Note: the PDK is modified. The flow below ran on IHP SG13G2 with a modified .lib file, in which the cells' delays, pin capacitances and power were randomly rescaled. The results are therefore not those of the original IHP SG13G2. The other PDK files (.lef, .gds, wire RC) are unchanged.

**config.mk**
```make
export PLATFORM = ihp-sg13g2
export DESIGN_NAME = oserdes_word_sequencer
export DESIGN_NICKNAME = d
export VERILOG_FILES = /design/src/rtl/oserdes_pkg.sv /design/src/rtl/oserdes_word_sequencer.sv
export SDC_FILE = /design/constraint.sdc
export NUM_CORES = 1
export LEC_CHECK = 0
export BUFFER_PORTS_ARGS = -buffer_cell sg13g2_buf_2
export CAP_MARGIN = 10
export CORE_MARGIN = 17
export CORE_UTILIZATION = 30
export CTS_CLUSTER_DIAMETER = 60
export CTS_CLUSTER_SIZE = 5
export DETAILED_ROUTE_END_ITERATION = 10
export LIB_FILES = /design/modified/sg13g2_stdcell_typ_1p20V_25C.lib
export PLACE_DENSITY = 0.57
export SLEW_MARGIN = 20
export SYNTH_ARGS = -nofsm -noshare
export SYNTH_HDL_FRONTEND = slang
export SYNTH_SLANG_ARGS = --single-unit
```
**constraint.sdc**
```tcl
create_clock -name clk -period 2.2 [get_ports clk]
set_input_delay 0.11 -clock clk [delete_from_list [all_inputs] [get_ports clk]]
set_output_delay 0.11 -clock clk [all_outputs]
set_load 0.01 [all_outputs]
```
**src/rtl/oserdes_pkg.sv**
```systemverilog
// Shared types and default word patterns for the serializer word sequencer.
package oserdes_pkg;

  typedef enum logic [1:0] {
    ST_RESET = 2'd0,
    ST_TRAIN = 2'd1,
    ST_RUN   = 2'd2
  } seq_state_e;

  localparam logic [7:0] TRAIN_PATTERN_DEFAULT = 8'h0F;
  localparam logic [7:0] IDLE_PATTERN_DEFAULT  = 8'h00;

endpackage

```
**src/rtl/oserdes_word_sequencer.sv**
```systemverilog
// Word-clock controller for an 8:1 serializer: owns serdes reset and oce,
// runs reset/training bring-up, then streams valid/ready words with idle fill.
module oserdes_word_sequencer
  import oserdes_pkg::*;
#(
  parameter int         RST_CYCLES    = 4,
  parameter int         TRAIN_WORDS   = 8,
  parameter logic [7:0] TRAIN_PATTERN = TRAIN_PATTERN_DEFAULT,
  parameter logic [7:0] IDLE_PATTERN  = IDLE_PATTERN_DEFAULT
) (
  input  logic        clk,
  input  logic        rst,
  input  logic [7:0]  s_data,
  input  logic        s_valid,
  output logic        s_ready,
  input  logic        retrain,
  output logic        serdes_rst,
  output logic        oce,
  output logic [7:0]  d,
  output logic        link_up,
  output logic [15:0] words_sent
);

  localparam int CNT_MAX = (RST_CYCLES > TRAIN_WORDS) ? RST_CYCLES : TRAIN_WORDS;
  localparam int CW      = $clog2(CNT_MAX) + 1;

  localparam logic [CW-1:0] RST_LAST   = CW'(RST_CYCLES - 1);
  localparam logic [CW-1:0] TRAIN_LAST = CW'(TRAIN_WORDS - 1);

  seq_state_e    state_q, state_d;
  logic [CW-1:0] cnt_q, cnt_d;
  logic          serdes_rst_q, serdes_rst_d;
  logic          oce_q, oce_d;
  logic [7:0]    d_q, d_d;
  logic          link_up_q, link_up_d;
  logic [15:0]   words_q, words_d;
  logic          accept;

  // The retrain cycle never accepts, so a presented word is held, not lost.
  assign s_ready = (state_q == ST_RUN) && !retrain;
  assign accept  = s_valid && s_ready;

  always_comb begin
    state_d = state_q;
    cnt_d   = cnt_q;
    case (state_q)
      ST_RESET: begin
        if (cnt_q == RST_LAST) begin
          state_d = ST_TRAIN;
          cnt_d   = '0;
        end else begin
          cnt_d = cnt_q + 1'b1;
        end
      end
      ST_TRAIN: begin
        if (retrain) begin
          cnt_d = '0;
        end else if (cnt_q == TRAIN_LAST) begin
          state_d = ST_RUN;
          cnt_d   = '0;
        end else begin
          cnt_d = cnt_q + 1'b1;
        end
      end
      ST_RUN: begin
        if (retrain) begin
          state_d = ST_TRAIN;
          cnt_d   = '0;
        end
      end
      default: begin
        state_d = ST_RESET;
        cnt_d   = '0;
      end
    endcase
  end

  // Outputs are registered from the next state so they switch on the same
  // edge as the state itself (serdes_rst and oce move together).
  always_comb begin
    serdes_rst_d = 1'b1;
    oce_d        = 1'b0;
    d_d          = IDLE_PATTERN;
    link_up_d    = 1'b0;
    case (state_d)
      ST_TRAIN: begin
        serdes_rst_d = 1'b0;
        oce_d        = 1'b1;
        d_d          = TRAIN_PATTERN;
      end
      ST_RUN: begin
        serdes_rst_d = 1'b0;
        oce_d        = 1'b1;
        d_d          = accept ? s_data : IDLE_PATTERN;
        link_up_d    = 1'b1;
      end
      default: begin
        serdes_rst_d = 1'b1;
        oce_d        = 1'b0;
        d_d          = IDLE_PATTERN;
        link_up_d    = 1'b0;
      end
    endcase
    words_d = accept ? words_q + 16'd1 : words_q;
  end

  always_ff @(posedge clk or posedge rst) begin
    if (rst) begin
      state_q      <= ST_RESET;
      cnt_q        <= '0;
      serdes_rst_q <= 1'b1;
      oce_q        <= 1'b0;
      d_q          <= IDLE_PATTERN;
      link_up_q    <= 1'b0;
      words_q      <= '0;
    end else begin
      state_q      <= state_d;
      cnt_q        <= cnt_d;
      serdes_rst_q <= serdes_rst_d;
      oce_q        <= oce_d;
      d_q          <= d_d;
      link_up_q    <= link_up_d;
      words_q      <= words_d;
    end
  end

  assign serdes_rst = serdes_rst_q;
  assign oce        = oce_q;
  assign d          = d_q;
  assign link_up    = link_up_q;
  assign words_sent = words_q;

endmodule

```
**ihp-sg13g2_excerpts/config.mk**
```make
# Excerpt of ihp-sg13g2/config.mk
# A value set with ?= is a default, which the design's own settings replace.
export DONT_USE_CELLS += \
sg13g2_lgcp_1 \
sg13g2_sighold \
sg13g2_slgcp_1 \
sg13g2_dfrbp_2
export IO_PLACER_V ?= Metal2
export IO_PLACER_H ?= Metal3
export CORE_MARGIN ?= 17.5
export PLACE_DENSITY ?= 0.65
export MIN_ROUTING_LAYER    ?= Metal2
export MAX_ROUTING_LAYER    ?= Metal5
```
**ihp-sg13g2_excerpts/tech.lef**
```lef
# Excerpt of ihp-sg13g2/lef/sg13g2_tech.lef
LAYER Metal2
  TYPE ROUTING ;
  DIRECTION VERTICAL ;
  PITCH 0.48 ;
  WIDTH 0.20 ;
END Metal2
LAYER Metal3
  TYPE ROUTING ;
  DIRECTION HORIZONTAL ;
  PITCH 0.42 ;
  WIDTH 0.20 ;
END Metal3
LAYER Metal4
  TYPE ROUTING ;
  DIRECTION VERTICAL ;
  PITCH 0.48 ;
  WIDTH 0.20 ;
END Metal4
LAYER Metal5
  TYPE ROUTING ;
  DIRECTION HORIZONTAL ;
  PITCH 0.42 ;
  WIDTH 0.20 ;
END Metal5
# Excerpt of ihp-sg13g2/lef/sg13g2_stdcell.lef
SITE CoreSite
  CLASS CORE ;
  SIZE 0.48 BY 3.78 ;
END CoreSite
```
**ihp-sg13g2_excerpts/setRC.tcl**
```tcl
# Excerpt of ihp-sg13g2/setRC.tcl
# Resistance in kohm and capacitance in pF, per um of wire. Final timing uses extracted values instead.
set_layer_rc -layer Metal2 -resistance 2.53519E-03 -capacitance 1.69121E-04
set_layer_rc -layer Metal3 -resistance 1.54329E-03 -capacitance 1.82832E-04
set_layer_rc -layer Metal4 -resistance 6.31424E-04 -capacitance 1.66454E-04
set_layer_rc -layer Metal5 -resistance 6.84051E-04 -capacitance 8.57431E-05
set_wire_rc -signal -resistance 2.07259E-03 -capacitance 1.73072E-04
set_wire_rc -clock -resistance 2.48603E-03 -capacitance 1.44812E-04
```
**ihp-sg13g2_excerpts/modified/cells.lib**
```liberty
/* Modified .lib (not the original IHP SG13G2 values) */
/* Excerpt of the modified library that the flow read. It holds, for a selection of cell families,
   the type with the most instances after synthesis of run 1. It also covers part of the worst setup
   path after layout of run 1. Some of that path's arcs have their delay table, with only the index
   points near the path's slews and loads. Of an arc's conditions, only those that set its delay on
   the path are kept. Further tables are examples, with their first few index points only.
   Everything else is left out. */
/* /design/modified/sg13g2_stdcell_typ_1p20V_25C.lib (modified) */
library (sg13g2_stdcell_typ_1p20V_25C) {
  delay_model : table_lookup;
  capacitive_load_unit (1,pf);
  leakage_power_unit : "1pW";
  time_unit : "1ns";
  voltage_unit : "1V";
  nom_voltage : 1.2;
  power_lut_template (POWER_7x7ds1) {
    variable_1 : input_transition_time;
    variable_2 : total_output_net_capacitance;
  }
  lu_table_template (TIMING_DELAY_7x7ds1) {
    variable_1 : input_net_transition;
    variable_2 : total_output_net_capacitance;
  }
  power_lut_template (passive_POWER_7x1ds1) {
    variable_1 : input_transition_time;
  }
  cell (sg13g2_a21oi_1) {
    area : 9.072;
    cell_leakage_power : 113.332;
    pin (Y) {
      direction : "output";
      function : "!((A1*A2)+B1)";
      timing () {
        related_pin : "A1";
        timing_sense : negative_unate;
        timing_type : combinational;
        cell_rise (TIMING_DELAY_7x7ds1) {
          index_1 ("0.0186, 0.0966");
          index_2 ("0.001, 0.0234");
          values ( \
            "0.0605142, 0.230527", \
            "0.0937157, 0.272399" \
          );
        }
      }
    }
    pin (A1) {
      direction : "input";
      capacitance : 0.00277281;
    }
    pin (A2) {
      direction : "input";
      capacitance : 0.00280553;
    }
    pin (B1) {
      direction : "input";
      capacitance : 0.00264803;
    }
  }
  cell (sg13g2_and2_1) {
    area : 9.072;
    cell_leakage_power : 152.747;
    pin (X) {
      direction : "output";
      function : "(A*B)";
    }
    pin (A) {
      direction : "input";
      capacitance : 0.00305107;
    }
    pin (B) {
      direction : "input";
      capacitance : 0.00304334;
    }
  }
  cell (sg13g2_and4_1) {
    area : 14.5152;
    pin (X) {
      direction : "output";
      function : "(A*B*C*D)";
      timing () {
        related_pin : "D";
        timing_sense : positive_unate;
        timing_type : combinational;
        cell_rise (TIMING_DELAY_7x7ds1) {
          index_1 ("0.0186, 0.0966");
          index_2 ("0.039, 0.0648");
          values ( \
            "0.477115, 0.605955", \
            "0.527321, 0.656414" \
          );
        }
      }
    }
    pin (A) {
      direction : "input";
      capacitance : 0.00284372;
    }
    pin (B) {
      direction : "input";
      capacitance : 0.00299495;
    }
    pin (C) {
      direction : "input";
      capacitance : 0.00298943;
    }
    pin (D) {
      direction : "input";
      capacitance : 0.00299898;
    }
  }
  cell (sg13g2_buf_1) {
    area : 7.2576;
    pin (X) {
      direction : "output";
      function : "A";
      timing () {
        related_pin : "A";
        timing_sense : positive_unate;
        timing_type : combinational;
        cell_rise (TIMING_DELAY_7x7ds1) {
          index_1 ("0.174, 0.3294, 0.6408");
          index_2 ("0.0234, 0.039");
          values ( \
            "0.240798, 0.302224", \
            "0.285813, 0.347122", \
            "0.351101, 0.411885" \
          );
        }
      }
    }
    pin (A) {
      direction : "input";
      capacitance : 0.00237656;
    }
  }
  cell (sg13g2_buf_8) {
    area : 23.5872;
    cell_leakage_power : 1073.67;
    pin (X) {
      direction : "output";
      function : "A";
    }
    pin (A) {
      direction : "input";
      capacitance : 0.00899407;
    }
  }
  cell (sg13g2_dfrbpq_1) {
    area : 48.9888;
    cell_leakage_power : 490.095;
    pin (Q) {
      direction : "output";
      function : "IQ";
      timing () {
        related_pin : "CLK";
        timing_sense : non_unate;
        timing_type : rising_edge;
        cell_rise (TIMING_DELAY_7x7ds1) {
          index_1 ("0.0186, 0.0966, 0.174");
          index_2 ("0.001, 0.0234");
          values ( \
            "0.168817, 0.23928", \
            "0.209394, 0.280478", \
            "0.237116, 0.30807" \
          );
        }
      }
    }
    pin (CLK) {
      direction : "input";
      capacitance : 0.00254811;
      internal_power () {
        rise_power (passive_POWER_7x1ds1) {
          index_1 ("0.0186, 0.0966");
          values ( \
            "0.0118201, 0.0114067" \
          );
        }
      }
    }
    pin (D) {
      direction : "input";
      capacitance : 0.00130605;
    }
    pin (RESET_B) {
      direction : "input";
      capacitance : 0.00467973;
    }
    ff (IQ,IQN) {
      clear : "RESET_B'";
      clocked_on : "CLK";
      next_state : "D";
    }
  }
  cell (sg13g2_inv_1) {
    area : 5.4432;
    cell_leakage_power : 77.4939;
    pin (Y) {
      direction : "output";
      function : "!(A)";
      timing () {
        related_pin : "A";
        timing_sense : negative_unate;
        timing_type : combinational;
        cell_rise (TIMING_DELAY_7x7ds1) {
          index_1 ("0.0186, 0.0966, 0.174");
          index_2 ("0.001, 0.0234, 0.039");
          values ( \
            "0.0306414, 0.126496, 0.190924", \
            "0.0593518, 0.189795, 0.25679", \
            "0.0736944, 0.239935, 0.314743" \
          );
        }
      }
    }
    pin (A) {
      direction : "input";
      capacitance : 0.00321154;
    }
  }
  cell (sg13g2_nand2_1) {
    area : 7.2576;
    cell_leakage_power : 106.432;
    pin (Y) {
      direction : "output";
      function : "!(A*B)";
      internal_power () {
        related_pin : "B";
        rise_power (POWER_7x7ds1) {
          index_1 ("0.0186, 0.0966");
          index_2 ("0.001, 0.0234");
          values ( \
            "0.00260868, 0.00280599", \
            "0.00240467, 0.00262394" \
          );
        }
      }
    }
    pin (A) {
      direction : "input";
      capacitance : 0.00334768;
    }
    pin (B) {
      direction : "input";
      capacitance : 0.00345462;
    }
  }
  cell (sg13g2_nand4_1) {
    area : 10.8864;
    pin (Y) {
      direction : "output";
      function : "!(A*B*C*D)";
      timing () {
        related_pin : "B";
        timing_sense : negative_unate;
        timing_type : combinational;
        cell_fall (TIMING_DELAY_7x7ds1) {
          index_1 ("0.174, 0.3294");
          index_2 ("0.001, 0.0234");
          values ( \
            "0.167527, 0.451813", \
            "0.206144, 0.531901" \
          );
        }
      }
    }
    pin (A) {
      direction : "input";
      capacitance : 0.00333039;
    }
    pin (B) {
      direction : "input";
      capacitance : 0.00349199;
    }
    pin (C) {
      direction : "input";
      capacitance : 0.00351372;
    }
    pin (D) {
      direction : "input";
      capacitance : 0.00347923;
    }
  }
  cell (sg13g2_nor2b_1) {
    area : 9.072;
    pin (Y) {
      direction : "output";
      function : "!(A+!B_N)";
      timing () {
        related_pin : "A";
        timing_sense : negative_unate;
        timing_type : combinational;
        cell_rise (TIMING_DELAY_7x7ds1) {
          index_1 ("0.0186, 0.0966, 0.174");
          index_2 ("0.001, 0.0234");
          values ( \
            "0.0374413, 0.178173", \
            "0.0617493, 0.215562", \
            "0.0748533, 0.25101" \
          );
        }
      }
    }
    pin (A) {
      direction : "input";
      capacitance : 0.00371282;
    }
    pin (B_N) {
      direction : "input";
      capacitance : 0.00287773;
    }
  }
  cell (sg13g2_nor3_1) {
    area : 9.072;
    cell_leakage_power : 148.331;
    pin (Y) {
      direction : "output";
      function : "!(A+B+C)";
    }
    pin (A) {
      direction : "input";
      capacitance : 0.00382394;
    }
    pin (B) {
      direction : "input";
      capacitance : 0.00383827;
    }
    pin (C) {
      direction : "input";
      capacitance : 0.00368143;
    }
  }
  cell (sg13g2_o21ai_1) {
    area : 9.072;
    cell_leakage_power : 124.107;
    pin (Y) {
      direction : "output";
      function : "!((A1+A2)*B1)";
      timing () {
        related_pin : "A1";
        timing_sense : negative_unate;
        timing_type : combinational;
        cell_rise (TIMING_DELAY_7x7ds1) {
          index_1 ("0.0186, 0.0966");
          index_2 ("0.001, 0.0234, 0.039");
          values ( \
            "0.114299, 0.382402, 0.565983", \
            "0.163046, 0.437815, 0.621879" \
          );
        }
      }
    }
    pin (A1) {
      direction : "input";
      capacitance : 0.00313554;
    }
    pin (A2) {
      direction : "input";
      capacitance : 0.00310676;
    }
    pin (B1) {
      direction : "input";
      capacitance : 0.00298496;
    }
  }
  cell (sg13g2_or3_1) {
    area : 12.7008;
    cell_leakage_power : 215.804;
    pin (X) {
      direction : "output";
      function : "(A+B+C)";
      timing () {
        related_pin : "A";
        timing_sense : positive_unate;
        timing_type : combinational;
        cell_rise (TIMING_DELAY_7x7ds1) {
          index_1 ("0.0186, 0.0966, 0.174");
          index_2 ("0.001, 0.0234, 0.039");
          values ( \
            "0.0987713, 0.202261, 0.269138", \
            "0.161326, 0.26542, 0.332235", \
            "0.203856, 0.30962, 0.376377" \
          );
        }
      }
    }
    pin (A) {
      direction : "input";
      capacitance : 0.00295742;
    }
    pin (B) {
      direction : "input";
      capacitance : 0.0028815;
    }
    pin (C) {
      direction : "input";
      capacitance : 0.00273951;
    }
  }
  cell (sg13g2_xnor2_1) {
    area : 14.5152;
    cell_leakage_power : 218.139;
    pin (Y) {
      direction : "output";
      function : "!(A^B)";
      timing () {
        related_pin : "B";
        timing_sense : positive_unate;
        timing_type : combinational;
        when : "A";
        cell_fall (TIMING_DELAY_7x7ds1) {
          index_1 ("0.174, 0.3294, 0.6408");
          index_2 ("0.001, 0.0234");
          values ( \
            "0.159677, 0.281047", \
            "0.19783, 0.322578", \
            "0.249498, 0.379377" \
          );
        }
      }
      internal_power () {
        related_pin : "B";
        rise_power (POWER_7x7ds1) {
          index_1 ("0.0186, 0.0966");
          index_2 ("0.001, 0.0234, 0.039");
          values ( \
            "0.0124888, 0.0124369, 0.0121536", \
            "0.0119594, 0.0122069, 0.0121468" \
          );
        }
      }
    }
    pin (A) {
      direction : "input";
      capacitance : 0.00517205;
    }
    pin (B) {
      direction : "input";
      capacitance : 0.00468125;
    }
  }
}
```
# results with the modified .lib
# --- Use of the excerpt's cells after synthesis of run 1 ---
synth_cells_by_type:
  columns: ["lib_cell", "count", "total_area_um2"]
  rows:
  - ["dfrbpq_1", 32, 1567.6]
  - ["nand2_1", 16, 116.1]
  - ["xnor2_1", 15, 217.7]
  - ["and2_1", 8, 72.6]
  - ["nand4_1", 6, 65.3]
  - ["a21oi_1", 4, 36.3]
  - ["nor3_1", 4, 36.3]
  - ["o21ai_1", 4, 36.3]
  - ["inv_1", 4, 21.8]
  - ["buf_8", 2, 47.2]
  - ["and4_1", 2, 29.0]
  - ["nor2b_1", 2, 18.1]
  - ["or3_1", 1, 12.7]
  - ["buf_1", 1, 7.3]
  - ["other types (13)", 23, 248.6]
  - ["total", 124, 2532.9]

# --- Cell delays on the worst setup path of the routed design of run 1 ---
# With extracted wires. A load is pins plus wire; the timer also models wire resistance, so a delay can differ from the table's value at that load.
layout_launch:
  path_type: "input to register"
  input_arrival_ns: 0.1100
layout_arcs:
  columns: ["lib_cell", "arc", "edge_in_out", "input_wire_delay_ns", "in_slew_ns", "fanout", "output_load_pF", "cell_delay_ns"]
  rows:
  - ["dlygate4sd3_1", "A to X", "fall to fall", 0.0000, 0.0000, 1, 0.0044, 0.5081]
  - ["buf_2", "A to X", "fall to fall", 0.0000, 0.0573, 6, 0.0233, 0.1540]
  - ["nor2b_1", "A to Y", "fall to rise", 0.0002, 0.0678, 2, 0.0075, 0.0962]
  - ["and4_1", "D to X", "rise to rise", 0.0001, 0.0901, 8, 0.0406, 0.5307]
  - ["buf_1", "A to X", "rise to rise", 0.0011, 0.3178, 7, 0.0318, 0.3156]
  - ["nand4_1", "B to Y", "rise to fall", 0.0002, 0.1929, 1, 0.0052, 0.2266]
  - ["xnor2_1", "B to Y", "fall to fall", 0.0000, 0.1754, 1, 0.0040, 0.1763]
layout_path_end:
  arrival_time_ns: 2.1193
  t_required_ns: 2.3998
  slack_ns: 0.2804

# results with the modified .lib
==> flow_metrics.env, run 1 <==
export IMPL_max_freq_mhz=521
export IMPL_critPathLaunchType="input port"
export IMPL_synth_cell_types=27
export IMPL_syn_nets=136
export IMPL_grt_usage=0.0430
export IMPL_path_clk_slew_ns=0.05
export IMPL_power_leakage_nw=435
export IMPL_taps=0
export IMPL_utilization=0.392
export IMPL_grt_start_max_net_pins=9
export IMPL_syn_avg_cell_area_um2=20.4
export IMPL_drc_errors=0
export IMPL_cts_sinks=32
export IMPL_p_sw_mw=0.273
export IMPL_die_h_um=126
export IMPL_hold_viol=0
export IMPL_fin_skew_ns=0.00525
export IMPL_cts_root_buffer="buf_4"
export IMPL_grt_pass1_wl_um=7140
export IMPL_core_area_um2=7930
export IMPL_die_w_um=126
export IMPL_fin_crit_sh=0.873
export IMPL_dp_cells=167
export IMPL_multi_input_area_um2=875
export IMPL_routed_via_density=5.59
export IMPL_drive_gt1_frac=0.286
export IMPL_finalSetupViolCount=0
export IMPL_cts_hold_buf=3
export IMPL_combPwrFrac=0.145
export IMPL_n_antenna_cell=0
export IMPL_p_clk_frac=0.227
export IMPL_cellPowerDensity_nw_per_um2=530
export IMPL_ys_seq_elements=32
export IMPL_syn_to_final_growth_pct=22.6
export IMPL_port_buffers=39
export IMPL_synthCells=124
export IMPL_setup_ws_ns=0.280
export IMPL_top_level_ports=40
export IMPL_worstMarginPinSlew_ns=0.538
export IMPL_hp_class="input port to flip-flop"
export IMPL_ant_nets=0
export IMPL_hold_ws_ns=0.0226
export IMPL_insertion_delay_ns=0.33
export IMPL_cp_data_arrival_time_ns=2.12
export IMPL_initial_core_util=0.319
export IMPL_grt_ovfl_total=0
export IMPL_worstPathRequired_ns=2.40
export IMPL_cts_path_max_buffers=2
export IMPL_drv_cap=0
export IMPL_finalCriticalPeriod_ns=1.92
export IMPL_final_fill_count=500
export IMPL_end_kind="flip-flop"
export IMPL_rsz0062_at_grt="false"
export IMPL_rows=23
export IMPL_slew_headroom=0.786
export IMPL_total_power_mw=1.64
export IMPL_peakVddDrop_uv=3570
export IMPL_syn_area_um2=2530
export IMPL_cts_max_level=3
export IMPL_via_count=1018
export IMPL_power_internal_mw=1.37
export IMPL_register_area_um2=1570
export IMPL_initialDrtViolationCount=64
export IMPL_first_global_vias=1070
export IMPL_post_cts_setup_buffer_count=0
export IMPL_final_nets=196
export IMPL_post_place_ws_ns=0.466
export IMPL_detail_route_wl_per_cell_um=25.5
export IMPL_post_dp_cell_area_um2=2880
export IMPL_dr_pass1_iters=4
export IMPL_postCtsResizedCells=0
export IMPL_dp_hpwl_um=3560
export IMPL_tritoncts="done"
export IMPL_maxSlewViolCount=0
export IMPL_outcome="finished, final reports clean"
export IMPL_sw_frac_of_total=0.166
export IMPL_final_cell_area_um2=3100
export IMPL_crit_type="input port to flip-flop"
export IMPL_grt_antenna_before_repair=0
export IMPL_path_max_fanout=8
export IMPL_finalSetupTns_ns=0
export IMPL_cts_buffers=9
export IMPL_seq_area_frac_synth=0.619
export IMPL_p_seq_frac=0.628
export IMPL_yosys_warnings=1
export IMPL_place_congestion=0.530
export IMPL_wl_um=4640
export IMPL_fanout_violations=0
export IMPL_die_area_um2=15800
export IMPL_fin_cells=182
[area by class of cell]
cell class | count | share of cell area
Sequential cell | 32 | 0.505
Multi-Input combinational cell | 84 | 0.282
Timing Repair Buffer | 53 | 0.164
Clock buffer | 9 | 0.0421
Inverter | 4 | 0.00701
[cells by family after synthesis]
family,synth area share
AO/OA/AOI/OAI,0.0394
XOR/XNOR,0.0974
buffers and inverters,0.0358
flip-flops,0.619
AND/OR/NAND/NOR,0.208
[registers in the layout, summed over array words and instances (netlist names)]
name	cells
state_q	1
d	8
link_up	1
serdes_rst	1
words_sent	16
oce	1
cnt_q	4
[critical path, cell delays in order]
cell and delay, ns:
dlygate4sd3_1 0.51, buf_2 0.15, nor2b_1 0.10, and4_1 0.53
buf_1 0.32, nand4_1 0.23, xnor2_1 0.18
[power by group through the flow]
stage | clock, mW | sequential (mW) | combinational [mW]
global route | 0.405 | 1.04 | 0.268
global placement | 0 | 1.04 | 0.225
finish | 0.373 | 1.03 | 0.238
detailed placement | 0 | 1.05 | 0.229
CTS | 0.382 | 1.03 | 0.234
floorplan | 0 | 1.05 | 0.115
[synth_stat cells (all sizes together)]
master   n  area share
a21oi    4       0.014
nand4    6       0.026
buf      4       0.027
nor2b    3       0.012
nand3    8       0.029
inv      4      0.0086
xor2     2       0.011
nor2     3      0.0086
nand2b   1      0.0036
and3     1      0.0050
nor3     4       0.014
a21o     1      0.0050
a221oi   1      0.0057
and2     9       0.033
and4     3       0.018
dfrbpq  32        0.62
nand2   17       0.050
nor4     1      0.0043
o21ai    4       0.014
xnor2   15       0.086
or3      1      0.0050
[per-layer routing]
| metal | wire [um] | track usage | up-vias |
|---|---|---|---|
| Metal4 | 10 | 0 | 0 |
| Metal1 | - | - | 563 |
| Metal3 | 2320 | 0.0802 | 4 |
| Metal2 | 2310 | 0.0925 | 451 |
| Metal5 | 0 | 0 | - |
[placed cells by master (no fill, tap or decap), types with 2 or more instances in the layout]
cell type / count
xnor2_1: 15
a21oi_1: 4
nand2_1: 16
buf_4: 9
nor2_1: 3
nand3_1: 8
nor2b_1: 2
buf_1: 8
and4_1: 2
dfrbpq_1: 32
nand4_1: 6
dlygate4sd3_1: 6
xor2_1: 2
inv_1: 4
buf_2: 39
and2_1: 8
nor3_1: 4
o21ai_1: 4
[final timing paths]
path / start / end / slack, ns / cells after the start
min in group asynchronous: rst / words_sent[3] / 0.22 / 2
max: retrain / words_sent[11] / 0.28 / 7
min: s_data[3] / d[3] / 0.02 / 3
max reg2reg: state_q[0] / words_sent[11] / 0.46 / 5
max in group asynchronous: rst / d[2] / 1.34 / 4
min reg2reg: words_sent[15] / words_sent[15] / 0.32 / 1
Power figures use the tool's default switching activity.
==> inputs of run 2 (changes only) <==
Settings changed: BUFFER_PORTS_ARGS -buffer_cell sg13g2_buf_2 to unset, DONT_BUFFER_PORTS set to 1, PLACE_DENSITY 0.57 to 0.51.
Clock period 2.2 ns to 2.01 ns, I/O delays scaled along.
# results with the modified .lib
==> run 2 against run 1 <==
  * Setup slack better by 0.010 ns
  * Critical path depth down 2
  * Sequential power is 12% higher
  * Clock power grew 8.0%
  * Highest routed layer unchanged
==> flow_metrics.env, run 2 (same netlist as run 1, synthesis figures left out) <==
export IMPL_outcome="finished, final reports clean"
export IMPL_worstPathRequired_ns=2.21
export IMPL_path_clk_slew_ns=0.05
export IMPL_drive_gt1_frac=0.0966
export IMPL_die_h_um=126
export IMPL_initial_core_util=0.319
export IMPL_grt_pass1_wl_um=6420
export IMPL_slew_headroom=0.787
export IMPL_taps=0
export IMPL_cts_buffers=9
export IMPL_layout_common_cells="32 x dfrbpq_1, 16 x nand2_1, 15 x xnor2_1"
export IMPL_path_max_fanout=8
export IMPL_hold_viol=0
export IMPL_finalSetupTns_ns=0
export IMPL_core_area_um2=7930
export IMPL_finalCriticalPeriod_ns=1.72
export IMPL_fanout_violations=0
export IMPL_setup_ws_ns=0.291
export IMPL_rsz0062_at_grt="false"
export IMPL_routed_via_density=6.18
export IMPL_worstMarginPinSlew_ns=0.535
export IMPL_grt_ovfl_total=0
export IMPL_cp_data_arrival_time_ns=1.92
export IMPL_wl_metal2_um=2070
export IMPL_post_place_ws_ns=0.297
export IMPL_fin_cells=145
export IMPL_ant_nets=0
export IMPL_crit_type="flip-flop to flip-flop"
export IMPL_dp_cells=127
export IMPL_grt_usage=0.0399
export IMPL_insertion_delay_ns=0.33
export IMPL_place_congestion=0.528
export IMPL_rows=23
export IMPL_die_w_um=126
export IMPL_final_nets=159
export IMPL_grt_antenna_before_repair=0
export IMPL_cts_max_level=3
export IMPL_end_kind="flip-flop"
export IMPL_highest_layer="Metal4"
export IMPL_syn_to_final_growth_pct=10.3
export IMPL_drc_errors=0
export IMPL_via_count=896
export IMPL_multi_input_area_um2=875
export IMPL_wl_metal3_um=1960
export IMPL_first_global_vias=928
export IMPL_n_antenna_cell=0
export IMPL_max_freq_mhz=582
export IMPL_cts_sinks=32
export IMPL_dp_hpwl_um=3050
export IMPL_cellPowerDensity_nw_per_um2=618
export IMPL_peakVddDrop_uv=8500
export IMPL_power_leakage_nw=455
export IMPL_drv_cap=0
export IMPL_top_level_ports=40
export IMPL_final_cell_area_um2=2790
export IMPL_post_cts_setup_buffer_count=0
export IMPL_grt_start_max_net_pins=9
export IMPL_fin_crit_sh=0.855
export IMPL_final_common_cell="dfrbpq_1"
export IMPL_post_dp_cell_area_um2=2520
export IMPL_dr_pass1_iters=4
export IMPL_cts_root_buffer="buf_4"
export IMPL_initialDrtViolationCount=36
export IMPL_critPathLaunchType="flip-flop"
export IMPL_wl_um=4060
export IMPL_final_fill_count=512
export IMPL_fin_skew_ns=0.00527
export IMPL_metal4_length_um=29
export IMPL_total_power_mw=1.73
export IMPL_port_buffers=0
export IMPL_die_area_um2=15800
export IMPL_largest_reg_flops=16
export IMPL_register_area_um2=1570
export IMPL_maxSlewViolCount=0
export IMPL_cts_path_max_buffers=2
export IMPL_tritoncts="done"
export IMPL_hp_class="input port to flip-flop"
export IMPL_detail_route_wl_per_cell_um=28.0
export IMPL_finalSetupViolCount=0
[run 2: changes by cell type in the layout (fill, tap and decap cells not counted)]
cell	previous run	this run
buf_1	8	6
buf_2	39	1
dlygate4sd3_1	6	9
[run 2: per-stage QoR]
stage / hold WS [ns] / util
3_5_place_dp: 0.168 / 0.317
3_3_place_gp: 0.167 / 0.317
2_1_floorplan: 0.162 / -
5_1_grt: 0.0925 / 0.352
6_report: 0.0832 / 0.352
4_1_cts: 0.0784 / 0.352
[run 2: worst paths after layout]
path	startpoint	endpoint	slack [ns]	cells past startpoint
worst min-delay path	retrain	cnt_q[1]	0.08	3
worst max-delay path	state_q[0]	words_sent[11]	0.29	5
worst max register to register	state_q[0]	words_sent[11]	0.29	5
worst min register to register	words_sent[15]	words_sent[15]	0.35	1
min in group asynchronous	rst	words_sent[3]	0.15	1
max in group asynchronous	rst	d[1]	1.26	3
[run 2: area by class of cell]
cell class | count | share of cell area
Clock buffer | 9 | 0.0468
Inverter | 4 | 0.00779
Multi-Input combinational cell | 84 | 0.313
Sequential cell | 32 | 0.561
Timing Repair Buffer | 16 | 0.0714
[run 2: repair_timing]
item                      CTS  global route
hold endpoints to repair    9             0
hold buffers                9             0
resized for setup           0             0
[run 2: critical path: stages, from the launching register on]
cell and delay (ns):
dfrbpq_1 0.27, nor2b_2 0.10, and4_1 0.49, buf_1 0.31, nand4_1 0.24, xnor2_1 0.17
[run 2: power breakdown]
group          internal [mW]  switching, mW  total (mW)
Clock                  0.274          0.128       0.403
Sequential              1.07         0.0773        1.15
Combinational         0.0982         0.0757       0.174
Total                   1.44          0.281        1.73
[run 2: metal layers]
metal / GRT usage / up-vias
Metal1: - / 492
Metal5: 0 / -
Metal3: 0.0680 / 12
Metal4: 0 / 0
Metal2: 0.0943 / 392
==> inputs of run 3 (changes only) <==
==> constraint.sdc (replaced) <==
create_clock -name clk -period 2.01 [get_ports clk]
set_input_delay 0.201 -clock clk [delete_from_list [all_inputs] [get_ports clk]]
set_output_delay 0.201 -clock clk [all_outputs]
set_load 0.01 [all_outputs]
# results with the modified .lib
==> run 3 against run 2 <==
  * Routed wire length up 5.0%
  * Critical path type unchanged
  * Setup slack lost 0.015 ns
  * Sequential cell count unchanged
  * Critical endpoint is now words_sent[13]
  * Via count down 1.7%
  * Sequential power hardly changed
  * Sequential share of layout area increased by 0.22 points
  * Non-clock buffer count stayed put
  * Combinational power down 4%
  * Critical path depth is the same
==> flow_metrics.env, run 3 (same netlist as run 1, synthesis figures left out) <==
export IMPL_grt_antenna_before_repair=0
export IMPL_postCtsResizedCells=0
export IMPL_cts_path_max_buffers=2
export IMPL_p_sw_mw=0.290
export IMPL_sw_frac_of_total=0.168
export IMPL_metal4_length_um=31
export IMPL_fanout_violations=0
export IMPL_wl_um=4260
export IMPL_rsz0062_at_grt="false"
export IMPL_rrSetupSlack_ns=0.28
export IMPL_path_clk_slew_ns=0.05
export IMPL_utilization=0.351
export IMPL_dr_pass1_iters=4
export IMPL_power_internal_mw=1.44
export IMPL_drv_cap=0
export IMPL_max_stage_delay_ns=0.51
export IMPL_initial_core_util=0.319
export IMPL_n_antenna_cell=0
export IMPL_highest_layer="Metal4"
export IMPL_largest_reg_flops=16
export IMPL_path_max_fanout=8
export IMPL_critPathSlowestCell="and4_1"
export IMPL_finalSetupViolCount=0
export IMPL_path_cells="nor2b_2, and4_1, buf_1, nand4_1, xnor2_1"
export IMPL_place_congestion=0.526
export IMPL_die_w_um=126
export IMPL_wl_metal3_um=2100
export IMPL_outcome="finished, final reports clean"
export IMPL_initialDrtViolationCount=103
export IMPL_cts_max_level=3
export IMPL_critPathBufInv=1
export IMPL_port_buffers=0
export IMPL_combPwrFrac=0.096
export IMPL_grt_start_max_net_pins=9
export IMPL_dp_hpwl_um=3140
export IMPL_final_fill_count=506
export IMPL_final_cell_area_um2=2780
export IMPL_layout_common_cells="32 x dfrbpq_1, 16 x nand2_1, 15 x xnor2_1"
export IMPL_cellPowerDensity_nw_per_um2=623
export IMPL_routed_via_density=6.08
export IMPL_p_clk_frac=0.240
export IMPL_p_seq_frac=0.664
export IMPL_grt_ovfl_total=0
export IMPL_core_area_um2=7930
export IMPL_syn_to_final_growth_pct=9.89
export IMPL_wl_metal2_um=2130
export IMPL_final_common_cell="dfrbpq_1"
export IMPL_finalCriticalPeriod_ns=1.73
export IMPL_first_global_vias=926
export IMPL_register_area_um2=1570
export IMPL_taps=0
export IMPL_slew_headroom=0.806
export IMPL_path_delay_family="simple AND/OR/NAND/NOR gates"
export IMPL_cts_buffers=9
export IMPL_finalSetupTns_ns=0
export IMPL_via_count=881
export IMPL_tritoncts="done"
export IMPL_maxSlewViolCount=0
export IMPL_detail_route_wl_per_cell_um=29.4
export IMPL_fin_crit_sh=0.863
export IMPL_peakVddDrop_uv=2740
export IMPL_crit_type="flip-flop to flip-flop"
export IMPL_hp_class="input port to flip-flop"
export IMPL_die_h_um=126
export IMPL_critPathLaunchType="flip-flop"
export IMPL_drive_gt1_frac=0.0897
export IMPL_end_kind="flip-flop"
export IMPL_multi_input_area_um2=875
export IMPL_die_area_um2=15800
export IMPL_grt_usage=0.0411
export IMPL_grt_pass1_wl_um=6630
export IMPL_drc_errors=0
export IMPL_top_level_ports=40
export IMPL_worstPathRequired_ns=2.21
export IMPL_cts_hold_buf=8
export IMPL_post_dp_cell_area_um2=2520
export IMPL_worstMarginPinSlew_ns=0.487
export IMPL_hold_viol=0
export IMPL_max_freq_mhz=577
export IMPL_cts_root_buffer="buf_4"
export IMPL_ant_nets=0
export IMPL_fin_skew_ns=0.00485
export IMPL_cts_sinks=32
export IMPL_rows=23
export IMPL_cp_data_arrival_time_ns=1.94
export IMPL_insertion_delay_ns=0.33
export IMPL_post_cts_setup_buffer_count=0
export IMPL_power_leakage_nw=457
export IMPL_final_nets=159
## run 3: cell count changes in the layout (fill, tap and decap cells not counted), sizes merged
cell,previous run,this run
buf,16,17
dlygate4sd3,9,8
## run 3: through the flow
stage | total power [mW] | instances | hold slack (ns) | worst slack (ns)
after global placement | 1.32 | 128 | 0.272 | 0.319
after floorplan | 1.27 | 124 | 0.262 | 0.550
final | 1.73 | 145 | 0.0275 | 0.276
after detailed placement | 1.32 | 128 | 0.276 | 0.279
after global routing | 1.82 | 145 | 0.00128 | 0.138
after CTS | 1.76 | 145 | 0.00991 | 0.265
## run 3: power groups by stage
stage / logic (mW) / clock network (mW) / registers (mW)
after global placement: 0.149 / 0 / 1.17
final: 0.167 / 0.416 / 1.15
after floorplan: 0.125 / 0 / 1.15
after detailed placement: 0.158 / 0 / 1.17
after global routing: 0.188 / 0.466 / 1.16
after CTS: 0.169 / 0.435 / 1.15
## run 3: per-layer routing
layer / GRT usage / vias up
Metal1: - / 488
Metal3: 0.0689 / 8
Metal5: 0 / -
Metal4: 0 / 0
Metal2: 0.0988 / 385
## run 3: final timing paths
check / start / to / cells past startpoint
max: state_q[0] / words_sent[13] / 5
max reg2reg: state_q[0] / words_sent[13] / 5
min: s_data[1] / d[1] / 2
min in group asynchronous: rst / words_sent[2] / 1
min reg2reg: words_sent[15] / words_sent[15] / 1
max in group asynchronous: rst / words_sent[12] / 2
## run 3: area by class of cell
cell class | count | area share
inverter | 4 | 0.00782
sequential | 32 | 0.563
clock buffer | 9 | 0.0469
multi-input combinational | 84 | 0.314
timing repair buffer | 16 | 0.0678
